$ cat src/rtl/traffic_light_fsm.sv
// RED -> GREEN -> YELLOW phase sequencer with pedestrian early exit of GREEN.
// Optional yellow-flash fault mode is built when TL_FAULT_FLASH_EN is defined.
module traffic_light_fsm #(
    parameter int RED_CYCLES        = 8,
    parameter int GREEN_CYCLES      = 12,
    parameter int YELLOW_CYCLES     = 4,
    parameter int MIN_GREEN_CYCLES  = 5,
    parameter int FLASH_HALF_CYCLES = 3
) (
    input  logic       clk,
    input  logic       rst_n,
    input  logic       enable,
    input  logic       ped_req,
`ifdef TL_FAULT_FLASH_EN
    input  logic       fault,
`endif
    output logic [1:0] traffic_state,
    output logic       red_on,
    output logic       yel_on,
    output logic       grn_on,
    output logic       ped_ack,
    output logic       state_change
);

    localparam int MAX_RG  = (RED_CYCLES > GREEN_CYCLES) ? RED_CYCLES : GREEN_CYCLES;
    localparam int MAX_YF  = (YELLOW_CYCLES > FLASH_HALF_CYCLES) ? YELLOW_CYCLES : FLASH_HALF_CYCLES;
    localparam int MAX_DUR = (MAX_RG > MAX_YF) ? MAX_RG : MAX_YF;
    localparam int CNT_W   = $clog2(MAX_DUR) + 1;

    localparam logic [CNT_W-1:0] CNT_ONE     = CNT_W'(1);
    localparam logic [CNT_W-1:0] RED_LAST    = CNT_W'(RED_CYCLES - 1);
    localparam logic [CNT_W-1:0] GREEN_LAST  = CNT_W'(GREEN_CYCLES - 1);
    localparam logic [CNT_W-1:0] YELLOW_LAST = CNT_W'(YELLOW_CYCLES - 1);
    localparam logic [CNT_W-1:0] MIN_LAST    = CNT_W'(MIN_GREEN_CYCLES - 1);
`ifdef TL_FAULT_FLASH_EN
    localparam logic [CNT_W-1:0] FLASH_LAST  = CNT_W'(FLASH_HALF_CYCLES - 1);
`endif

    typedef enum logic [1:0] {
        ST_RED    = 2'b00,
        ST_GREEN  = 2'b01,
        ST_YELLOW = 2'b10
`ifdef TL_FAULT_FLASH_EN
        , ST_FLASH = 2'b11
`endif
    } state_t;

    state_t           state_r;
    state_t           state_nxt_s;
    logic [CNT_W-1:0] cnt_r;
    logic [CNT_W-1:0] cnt_nxt_s;
    logic             ped_pend_r;
    logic             ped_pend_nxt_s;
    logic             served_r;
    logic             served_nxt_s;
    logic             ack_nxt_s;
    logic             chg_nxt_s;
`ifdef TL_FAULT_FLASH_EN
    logic             flash_yel_r;
    logic             flash_yel_nxt_s;
`endif

    function automatic logic [1:0] state_code(input state_t st);
        case (st)
            ST_RED:    state_code = 2'b00;
            ST_GREEN:  state_code = 2'b01;
            ST_YELLOW: state_code = 2'b10;
`ifdef TL_FAULT_FLASH_EN
            ST_FLASH:  state_code = 2'b10;
`endif
            default:   state_code = 2'b00;
        endcase
    endfunction

    // Next-state, counter, pedestrian bookkeeping and pulse generation.
    always_comb begin
        state_nxt_s    = state_r;
        cnt_nxt_s      = cnt_r;
        ped_pend_nxt_s = ped_pend_r | ped_req;
        served_nxt_s   = served_r;
        ack_nxt_s      = 1'b0;
        chg_nxt_s      = 1'b0;
`ifdef TL_FAULT_FLASH_EN
        flash_yel_nxt_s = flash_yel_r;
        if (fault) begin
            ped_pend_nxt_s = 1'b0;
            served_nxt_s   = 1'b0;
            if (state_r == ST_FLASH) begin
                if (cnt_r == FLASH_LAST) begin
                    cnt_nxt_s       = '0;
                    flash_yel_nxt_s = ~flash_yel_r;
                end else begin
                    cnt_nxt_s = cnt_r + CNT_ONE;
                end
            end else begin
                state_nxt_s     = ST_FLASH;
                cnt_nxt_s       = '0;
                flash_yel_nxt_s = 1'b1;
                chg_nxt_s       = 1'b1;
            end
        end else if (state_r == ST_FLASH) begin
            state_nxt_s     = ST_RED;
            cnt_nxt_s       = '0;
            ped_pend_nxt_s  = 1'b0;
            served_nxt_s    = 1'b0;
            flash_yel_nxt_s = 1'b0;
            chg_nxt_s       = 1'b1;
        end else
`endif
        if (enable) begin
            case (state_r)
                ST_RED: begin
                    if (cnt_r == RED_LAST) begin
                        state_nxt_s = ST_GREEN;
                        cnt_nxt_s   = '0;
                        chg_nxt_s   = 1'b1;
                    end else begin
                        cnt_nxt_s = cnt_r + CNT_ONE;
                    end
                end
                ST_GREEN: begin
                    if ((cnt_r == GREEN_LAST) || (ped_pend_r && (cnt_r >= MIN_LAST))) begin
                        state_nxt_s  = ST_YELLOW;
                        cnt_nxt_s    = '0;
                        chg_nxt_s    = 1'b1;
                        served_nxt_s = ped_pend_r;
                    end else begin
                        cnt_nxt_s = cnt_r + CNT_ONE;
                    end
                end
                ST_YELLOW: begin
                    if (cnt_r == YELLOW_LAST) begin
                        state_nxt_s  = ST_RED;
                        cnt_nxt_s    = '0;
                        chg_nxt_s    = 1'b1;
                        served_nxt_s = 1'b0;
                        // Only the request served by this YELLOW is retired; a fresh one wins.
                        if (served_r) begin
                            ped_pend_nxt_s = ped_req;
                            ack_nxt_s      = 1'b1;
                        end else begin
                            ped_pend_nxt_s = ped_pend_r | ped_req;
                        end
                    end else begin
                        cnt_nxt_s = cnt_r + CNT_ONE;
                    end
                end
                default: begin
                    state_nxt_s = ST_RED;
                    cnt_nxt_s   = '0;
                end
            endcase
        end else begin
            state_nxt_s = state_r;
        end
    end

    // State registers; lamps and phase code are registered from the next state.
    always_ff @(posedge clk or negedge rst_n) begin
        if (!rst_n) begin
            state_r       <= ST_RED;
            cnt_r         <= '0;
            ped_pend_r    <= 1'b0;
            served_r      <= 1'b0;
            traffic_state <= 2'b00;
            red_on        <= 1'b1;
            yel_on        <= 1'b0;
            grn_on        <= 1'b0;
            ped_ack       <= 1'b0;
            state_change  <= 1'b0;
`ifdef TL_FAULT_FLASH_EN
            flash_yel_r   <= 1'b0;
`endif
        end else begin
            state_r       <= state_nxt_s;
            cnt_r         <= cnt_nxt_s;
            ped_pend_r    <= ped_pend_nxt_s;
            served_r      <= served_nxt_s;
            traffic_state <= state_code(state_nxt_s);
            red_on        <= (state_nxt_s == ST_RED);
            grn_on        <= (state_nxt_s == ST_GREEN);
`ifdef TL_FAULT_FLASH_EN
            yel_on        <= (state_nxt_s == ST_YELLOW) ||
                             ((state_nxt_s == ST_FLASH) && flash_yel_nxt_s);
            flash_yel_r   <= flash_yel_nxt_s;
`else
            yel_on        <= (state_nxt_s == ST_YELLOW);
`endif
            ped_ack       <= ack_nxt_s;
            state_change  <= chg_nxt_s;
        end
    end

endmodule
$ cat config.mk
export PLATFORM = asap7
export DESIGN_NAME = traffic_light_fsm
export DESIGN_NICKNAME = d
export VERILOG_FILES = /design/src/rtl/traffic_light_fsm.sv
export SDC_FILE = /design/constraint.sdc
export NUM_CORES = 1
export LEC_CHECK = 0
export BUFFER_PORTS_ARGS = -buffer_cell BUFx4_ASAP7_75t_R
export CAP_MARGIN = 10
export CORE_MARGIN = 0.75
export CORE_UTILIZATION = 56
export CORNER = TC
export DETAILED_ROUTE_END_ITERATION = 8
export PLACE_DENSITY = 0.8
export SYNTH_ARGS = -nofsm -noshare
export SYNTH_HDL_FRONTEND = slang
export SYNTH_SLANG_ARGS = --single-unit
$ cat constraint.sdc
# times in ps, capacitances in fF
create_clock -name clk -period 270 [get_ports clk]
set_input_delay 0 -clock clk [delete_from_list [all_inputs] [get_ports clk]]
set_output_delay 0 -clock clk [all_outputs]
set_load 2 [all_outputs]
* Word level (Yosys, flattened, before mapping)
Index checks and enable logic that the tools add are counted.
Word-level totals: register bits 16, input port bits 4, word-level logic and storage cells 54
Operators by class: $add $sub $neg 1, $lt $le $gt $ge 1, eq/ne operators 9, multiplexer cells 26, bitwise operators 1, reductions and logical operators 6
Operator list (count):
- 5-bit two-way mux | 3
- 5-bit one-hot mux with 3 select lines | 1
- 1-bit two-way mux | 14
- 2-bit two-way mux | 4
- 2-bit one-hot mux with 3 select lines | 1
- 5-bit by 1-bit adder with 5-bit output (second input constant) | 1
- 5-bit by 2-bit == test with 1-bit output (second input constant) | 1
- 5-bit by 3-bit == test with 1-bit output (second input constant) | 1
- 5-bit by 4-bit == test with 1-bit output (second input constant) | 1
- 5-bit by 3-bit greater-or-equal comparator with 1-bit output (second input constant) | 1
- 2-bit by 1-bit == test with 1-bit output (second input constant) | 2
- 2-bit == test (second input constant) | 2
- 2-bit logical NOT | 2
- 2-bit inequality test (second input constant) | 2
- 2-bit one-hot mux with 2 select lines | 1
- 4-bit AND reduction | 1
- 1-bit one-hot mux with 3 select lines | 1
- 1-bit one-hot mux with 2 select lines | 1
- 2-bit nonzero test | 1
- 1-bit logical AND | 1
- 1-bit logical OR | 1
- 1-bit bitwise OR | 1

* Longest topological paths before layout
Gate-level depths: netlist of the first run.
depth in word-level cells 8, mapped depth 6, mapped depth without buffers 5

* Worst setup path before layout of the first run
OpenSTA, ideal clock, no wires.
path type register to register, start reg cnt_r[0], end reg cnt_r[0], arrival 221.1 ps, data required time 242.4 ps, slack 21.3 ps, stages on the path, launching flop included 6, buffers on the path 0, cell sequence DFFASRHQNx1 NOR2x2 AND5x1 AND2x2 OR5x1 OAI21x1
On the way: longest elaborated chain between the ends 5, elaborated cells between the ends (all ways) 11, classes of those cells add/sub (1); order compare (1); eq/ne (3); mux (4); reduce/logical (2)
Ends and longest elaborated chain:
- start, declared | line 50 | logic [CNT_W-1:0] cnt_r;
- start signal, assigned | line 176 | cnt_r <= cnt_nxt_s;
- 5-bit by 3-bit greater-or-equal comparator with 1-bit output | line 122 | if ((cnt_r == GREEN_LAST) || (ped_pend_r && (cnt_r >= MIN_LAST))) begin
- 1-bit logical AND | line 122
- 1-bit logical OR | line 122
- 5-bit two-way mux | line 122
- 5-bit one-hot mux with 3 select lines (*) | line 111 | case (state_r)
Every way passes the cells marked *; elsewhere a longest branch is shown, timed or not. A chain may end at the register's enable or synchronous reset.

* Worst setup path in the final report of the first run
start reg cnt_r[2], end reg cnt_r[0]
Same word-level chain as after synthesis.

==> out/metrics.cfg, run 1 <==
[sta]
hold_viol_final=0
worst_slew_pin_slew_ps=66.4
finalCriticalPeriod_ps=253
finalSetupTns_ps=0
relSlewSlack_pct=79.2
maxSlewViolCount=0
timing.final.crit_share_pct=93.7
setup_viol=0
finClkSkew_ps=3.33
grt_setup_unrepaired=false
max_freq_mhz=3950
holdWs_ps=2.49

[critical_path]
end_kind=flop
worstPathRequired_ps=295
worstSetupStartpointType=flop
max_stage_delay_ps=85
cp.arrival_ps=278
crit_type=reg -> reg
crit_fanout=6
critPathSlowestCell=DFFASRHQNx1
worstPathCellList=AND2x4 -> AO21x1 -> AND3x2 -> OR5x1 -> OAI21x1

[clock_tree]
cts_buffers=3
cts.sinks=14
htreeDepth=1
cts-root-buf=BUFx2
cts_resized=0
cts_tree=done
clk_latency_ps=43
cts_buffer_depth=2
clkTransAtPathRegs_ps=27

[yosys]
synthMostInstantiatedCell=INVx1
async_flop_share_pct=100
synth_commonest_cells=15 x INVx1, 14 x DFFASRHQNx1, 5 x OA21x2
synth_area_per_cell_sq_um=0.139
synthCells=84
synth_comb_area_leader=simple AND/OR/NAND/NOR gates
yosysTopAreaCellShare_pct=45.3
ys_warn_count=1
synth-compound-area-share_pct=19.6
synth_ff_type=DFFASRHQNx1
synth_top_area_cell=DFFASRHQNx1
synth_xor_area_share_pct=1.37
ys_seq_area_share_pct=45.3
yosys.cell_types.count=26
synth_simple_gate_area_share_pct=24.0
synth_area_sq_um=11.7
ys_seq_elements=14
synth_area_leaders=DFFASRHQNx1 45%, INVx1 5.6%, OA21x2 4.4%
synth_adder_area_share_pct=0

[floorplanning]
io_pins=11
initial_core_util_pct=59.7
chipWidth_microns=6.07
core_sq_um=19.6
rows=16
die-area_sq_um=36.9
die_y_microns=6.07

[flow_run]
cap_violations=0

[power]
vdd_drop_max_uv=5470
leakagePower_nw=10.7
cellPowerDensity_nw_per_um2=17700

[layout]
drive_gt1_share_pct=33.6
final_nets=121
diodes=0
design_area_sq_um=15.0
area_delta_synth_final_pct=27.8
utilization_pct=76.3

[route]
wl_microns=195
vias=844
wl_m4_microns=18
ant_nets=0
m2Wirelength_microns=65
drtIter0Drc=3
wl_per_cell_microns=1.32
drt-pass1-iter-count=2
vias_per_cell=5.70
wl_m3_microns=106
drc=0

[placed_design]
post-dp-hpwl_microns=151
io_buffers=10
gp_congestion=0.520
placed_area_sq_um=14.1

[worst_hold_path]
hold_path_class=in -> reg

[outcome]
status=completed

[global_route]
grt_max_degree=15
grt_pass1_vias=836
grt-ovfl-total=0
grt_usage_pct=7.68
grt_pass1_wl_microns=340

==> where the power goes <==
part | total [mW] | switching, mW | internal, mW
Combinational | 0.116 | 0.0561 | 0.0600
Sequential | 0.105 | 0.0212 | 0.0834
Clock | 0.0440 | 0.0202 | 0.0238
Total | 0.265 | 0.0976 | 0.167
==> critical path, delay by kind of cell (launching register included) <==
kind	cells	cell delay [ps]
flip-flops	1	85
AO/OA/AOI/OAI	2	36
AND/OR/NAND/NOR	3	114
==> logic make-up (layout without fill, tap and decap cells) <==
| family | Yosys count | after routing |
|---|---|---|
| XOR/XNOR | 1 | 1 |
| AO/OA/AOI/OAI | 20 | 20 |
| other | 1 | 14 |
| flip-flops | 14 | 14 |
| buffers and inverters | 20 | 39 |
| AND/OR/NAND/NOR | 28 | 28 |
==> path summary, 6_finish.rpt <==
path / startpoint / endpoint / depth (start not counted) / slack [ps]
setup / recovery: cnt_r[2] / cnt_r[0] / 5 / 17
hold reg to reg: served_r / served_r / 1 / 64
hold / removal: enable / state_change / 3 / 2
min in group asynchronous: rst_n / cnt_r[2] / 4 / 10
max in group asynchronous: rst_n / red_on / 4 / 216
setup reg to reg: cnt_r[2] / cnt_r[0] / 5 / 17
==> per-layer routing <==
metal,vias up,share of wire (%),global-route usage [%]
M1,332,-,-
M2,455,33,14.8
M3,51,54,17.8
M4,6,9.2,2.27
M5,0,2.1,2.48
M6,0,0,0
M7,-,0,0
==> area by class of cell <==
type | count | area (sq um)
sequential | 14 | 5.31
multi-input combinational | 49 | 5.26
fill | 114 | 4.64
timing repair buffer | 20 | 1.79
tap | 32 | 0.933
inverter | 15 | 0.656
tie | 14 | 0.612
clock buffer | 4 | 0.394
==> repair_timing <==
| item | CTS | global route |
|---|---|---|
| setup buffers | 0 | 0 |
| endpoints found under the hold margin | 20 | 0 |
| hold buffers | 7 | 0 |
==> registers in the layout, indices dropped and copies added (netlist names) <==
register,cells
served_r,1
traffic_state,1
yel_on,1
ped_ack,1
cnt_r,5
ped_pend_r,1
state_change,1
red_on,1
state_r,2
==> metrics by stage <==
stage                     setup slack (ps)  total power [mW]  std cells
after CTS                             17.3             0.265        148
final                                 17.0             0.265        148
after detailed placement              18.6             0.221        137
after floorplan                       21.3             0.192         97
after global routing                  10.5             0.275        148
after global placement                22.4             0.218        137
==> layout by cell type, fill, tap and decap left out, drive strengths merged, types with 3 or more instances in the layout <==
master	instances
AO21	4
AND2	5
NOR2	4
AND3	4
AND4	3
TIEHI	14
OA21	5
DFFASRHQN	14
OAI21	4
INV	15
NAND2	4
BUF	24
No activity file was read; power rests on OpenSTA's default activity.
==> run 2: changes to the inputs <==
--- a/config.mk
+++ b/config.mk
@@ -7,8 +7,10 @@
 export LEC_CHECK = 0
 export BUFFER_PORTS_ARGS = -buffer_cell BUFx4_ASAP7_75t_R
 export CAP_MARGIN = 10
+export CELL_PAD_IN_SITES_DETAIL_PLACEMENT = 2
+export CELL_PAD_IN_SITES_GLOBAL_PLACEMENT = 2
 export CORE_MARGIN = 0.75
-export CORE_UTILIZATION = 56
+export CORE_UTILIZATION = 38
 export CORNER = TC
 export DETAILED_ROUTE_END_ITERATION = 8
 export PLACE_DENSITY = 0.8
==> run 2 against run 1 <==
Against the previous run: sequential share of layout area decreased by 0.94 points; core utilization decreased by 25 points; clock skew increased by 0.28 ps; hold slack improved by 0.12 ps; count of clock-buffer cells in the layout unchanged; non-clock buffer count increased by 2; final area increased by 2.7%; clock power about the same; largest power group unchanged; highest routed layer unchanged.
==> out/metrics.cfg, run 2 (synthesis results as in run 1) <==
[power]
cellPowerDensity_nw_per_um2=17500  ; was 17700 nW/um^2
leakagePower_nw=11.0  ; was 10.7 nW
p_sw_share_pct=36.9  ; about the same
switchingPower_mw=0.0995  ; was 0.0976 mW
p_int_mw=0.170  ; was 0.167 mW
pwr-share-seq_pct=38.0  ; was 39.5%
clkPwrFrac_pct=16.4  ; was 16.6%
pwr-share-comb_pct=45.6  ; was 43.9%
vdd_drop_max_uv=6710  ; was 5470 uV

[critical_path]
critPathSlowestCell=DFFASRHQNx1  ; unchanged
max_stage_delay_ps=85  ; about the same
crit_type=reg -> reg  ; unchanged
worstPathCellList=AND2x4 -> AO21x1 -> AND3x2 -> OR5x1 -> OAI21x1  ; unchanged
cp.arrival_ps=282  ; was 278 ps
regToRegSetupSlack_ps=14  ; was 17 ps
worstPathRequired_ps=296  ; was 295 ps
r2r-start=cnt_r[2]  ; unchanged
end_kind=flop  ; unchanged
worstSetupStartpointType=flop  ; unchanged
reg2reg_depth=5  ; unchanged
crit_fanout=6  ; unchanged
r2r_end=cnt_r[0]  ; unchanged

[clock_tree]
clk_latency_ps=43  ; about the same
cts_buffers=3  ; unchanged
cts_buffer_depth=2  ; unchanged
holdBufCountCts=7  ; unchanged
cts-root-buf=BUFx2  ; unchanged
cts.sinks=14  ; unchanged
clkTransAtPathRegs_ps=27  ; about the same
htreeDepth=1  ; unchanged
post-cts-setup-buffers=0  ; unchanged
cts_resized=0  ; unchanged
cts_tree=done  ; unchanged

[layout]
most-common-layout-cells=15 x INVx1, 14 x DFFASRHQNx1, 14 x TIEHIx1  ; unchanged
area_delta_synth_final_pct=31.3  ; was 27.8%
largest_reg_flops=5  ; unchanged
diodes=0  ; unchanged
final_nets=123  ; was 121
finalNonFillerCells=158  ; was 148
fillers=207  ; was 114
layout_commonest_cell=INVx1  ; unchanged
reg_top3=cnt_r: 5 flops, state_r: 2 flops  ; unchanged
drive_gt1_share_pct=34.7  ; was 33.6%
largest_register=cnt_r  ; unchanged

[sta]
maxSlewViolCount=0  ; unchanged
timing.final.crit_share_pct=95.0  ; was 93.7%
worst_slew_pin_slew_ps=61.0  ; was 66.4 ps
finClkSkew_ps=3.61  ; was 3.33 ps
holdWs_ps=2.61  ; was 2.49 ps
grt_setup_unrepaired=false  ; unchanged
setup_viol=0  ; unchanged
hold_viol_final=0  ; unchanged
finalCriticalPeriod_ps=256  ; was 253 ps
relSlewSlack_pct=81.0  ; was 79.2%
max_freq_mhz=3900  ; was 3950 MHz
finalSetupTns_ps=0  ; unchanged

[floorplanning]
io_pins=11  ; unchanged
die-area_sq_um=49.7  ; was 36.9 sq um
initial_core_util_pct=39.4  ; was 59.7%
die_y_microns=7.05  ; was 6.07 microns
chipWidth_microns=7.05  ; was 6.07 microns
core_sq_um=29.7  ; was 19.6 sq um
rows=20  ; was 16

[route]
drt-pass1-iter-count=2  ; unchanged
wl_m3_microns=132  ; was 106 microns
drtIter0Drc=41  ; was 3
ant_nets=0  ; unchanged
wl_m4_microns=10  ; was 18 microns
wl_microns=241  ; was 195 microns
drc=0  ; unchanged
wl_per_cell_microns=1.53  ; was 1.32 microns
vias=852  ; was 844
vias_per_cell=5.39  ; was 5.70
m2Wirelength_microns=92  ; was 65 microns

[placed_design]
place_inst=147  ; was 137
gp_congestion=0.481  ; was 0.520
post-dp-hpwl_microns=176  ; was 151 microns
io_buffers=10  ; unchanged

[global_route]
grt_max_degree=15  ; unchanged
grt-ovfl-total=0  ; unchanged
grt_pass1_vias=899  ; was 836
grt_usage_pct=6.87  ; was 7.68%
grt_pass1_wl_microns=427  ; was 340 microns

[worst_hold_path]
whs_endpoint=state_change  ; unchanged
hold_path_class=in -> reg  ; unchanged
min-delay-start=enable  ; unchanged
min_path_cells=3  ; unchanged

[flow_run]
cap_violations=0  ; unchanged

[outcome]
status=completed  ; unchanged

## run 2: through the flow
step | power (mW) | util, % | area [sq um] | worst slack [ps]
2_1_floorplan | 0.192 | - | 12.3 | 21.3
3_3_place_gp | 0.223 | 48.6 | 14.5 | 20.9
3_5_place_dp | 0.225 | 48.6 | 14.5 | 16.3
4_1_cts | 0.270 | 51.7 | 15.4 | 15.0
5_1_grt | 0.282 | 51.7 | 15.4 | 4.28
6_report | 0.269 | 51.7 | 15.4 | 13.5
## run 2: metal layers
metal,GRT usage (%),share of wire (%)
M2,13.8,38
M3,15.3,55
M4,1.68,4.1
M5,2.61,2.5
M6,0,0
M7,0,0
## run 2: how the worst max path moves through the flow
stage | from | endpoint | cells past startpoint
floorplan | cnt_r[0] | cnt_r[0] | 5
global placement | cnt_r[2] | cnt_r[0] | 5
detailed placement | cnt_r[2] | cnt_r[0] | 5
CTS | cnt_r[2] | cnt_r[0] | 5
global route | cnt_r[2] | cnt_r[0] | 5
finish | cnt_r[2] | cnt_r[0] | 5
## run 2: worst max-delay path: cells and delay by family, from the launching register on
kind | cells | cell delay [ps]
simple gates | 3 | 115
flops | 1 | 85
compound gates | 2 | 37
## run 2: power by group through the flow
stage          clock (mW)  sequential (mW)  combinational, mW
2_1_floorplan           0            0.107             0.0851
3_3_place_gp            0            0.104              0.119
3_5_place_dp            0            0.104              0.121
4_1_cts            0.0442            0.103              0.123
5_1_grt            0.0474            0.105              0.130
6_report           0.0442            0.102              0.123
## run 2: layout make-up
cell class	instances	area (sq um)	share of cell area (%)
flip-flops and latches	14	5.31	34.5
well taps	40	1.17	7.59
inverters	15	0.656	4.27
tie cells	14	0.612	3.98
clock buffers	4	0.394	2.56
repair buffers	22	1.97	12.8
multi-input cells	49	5.26	34.3
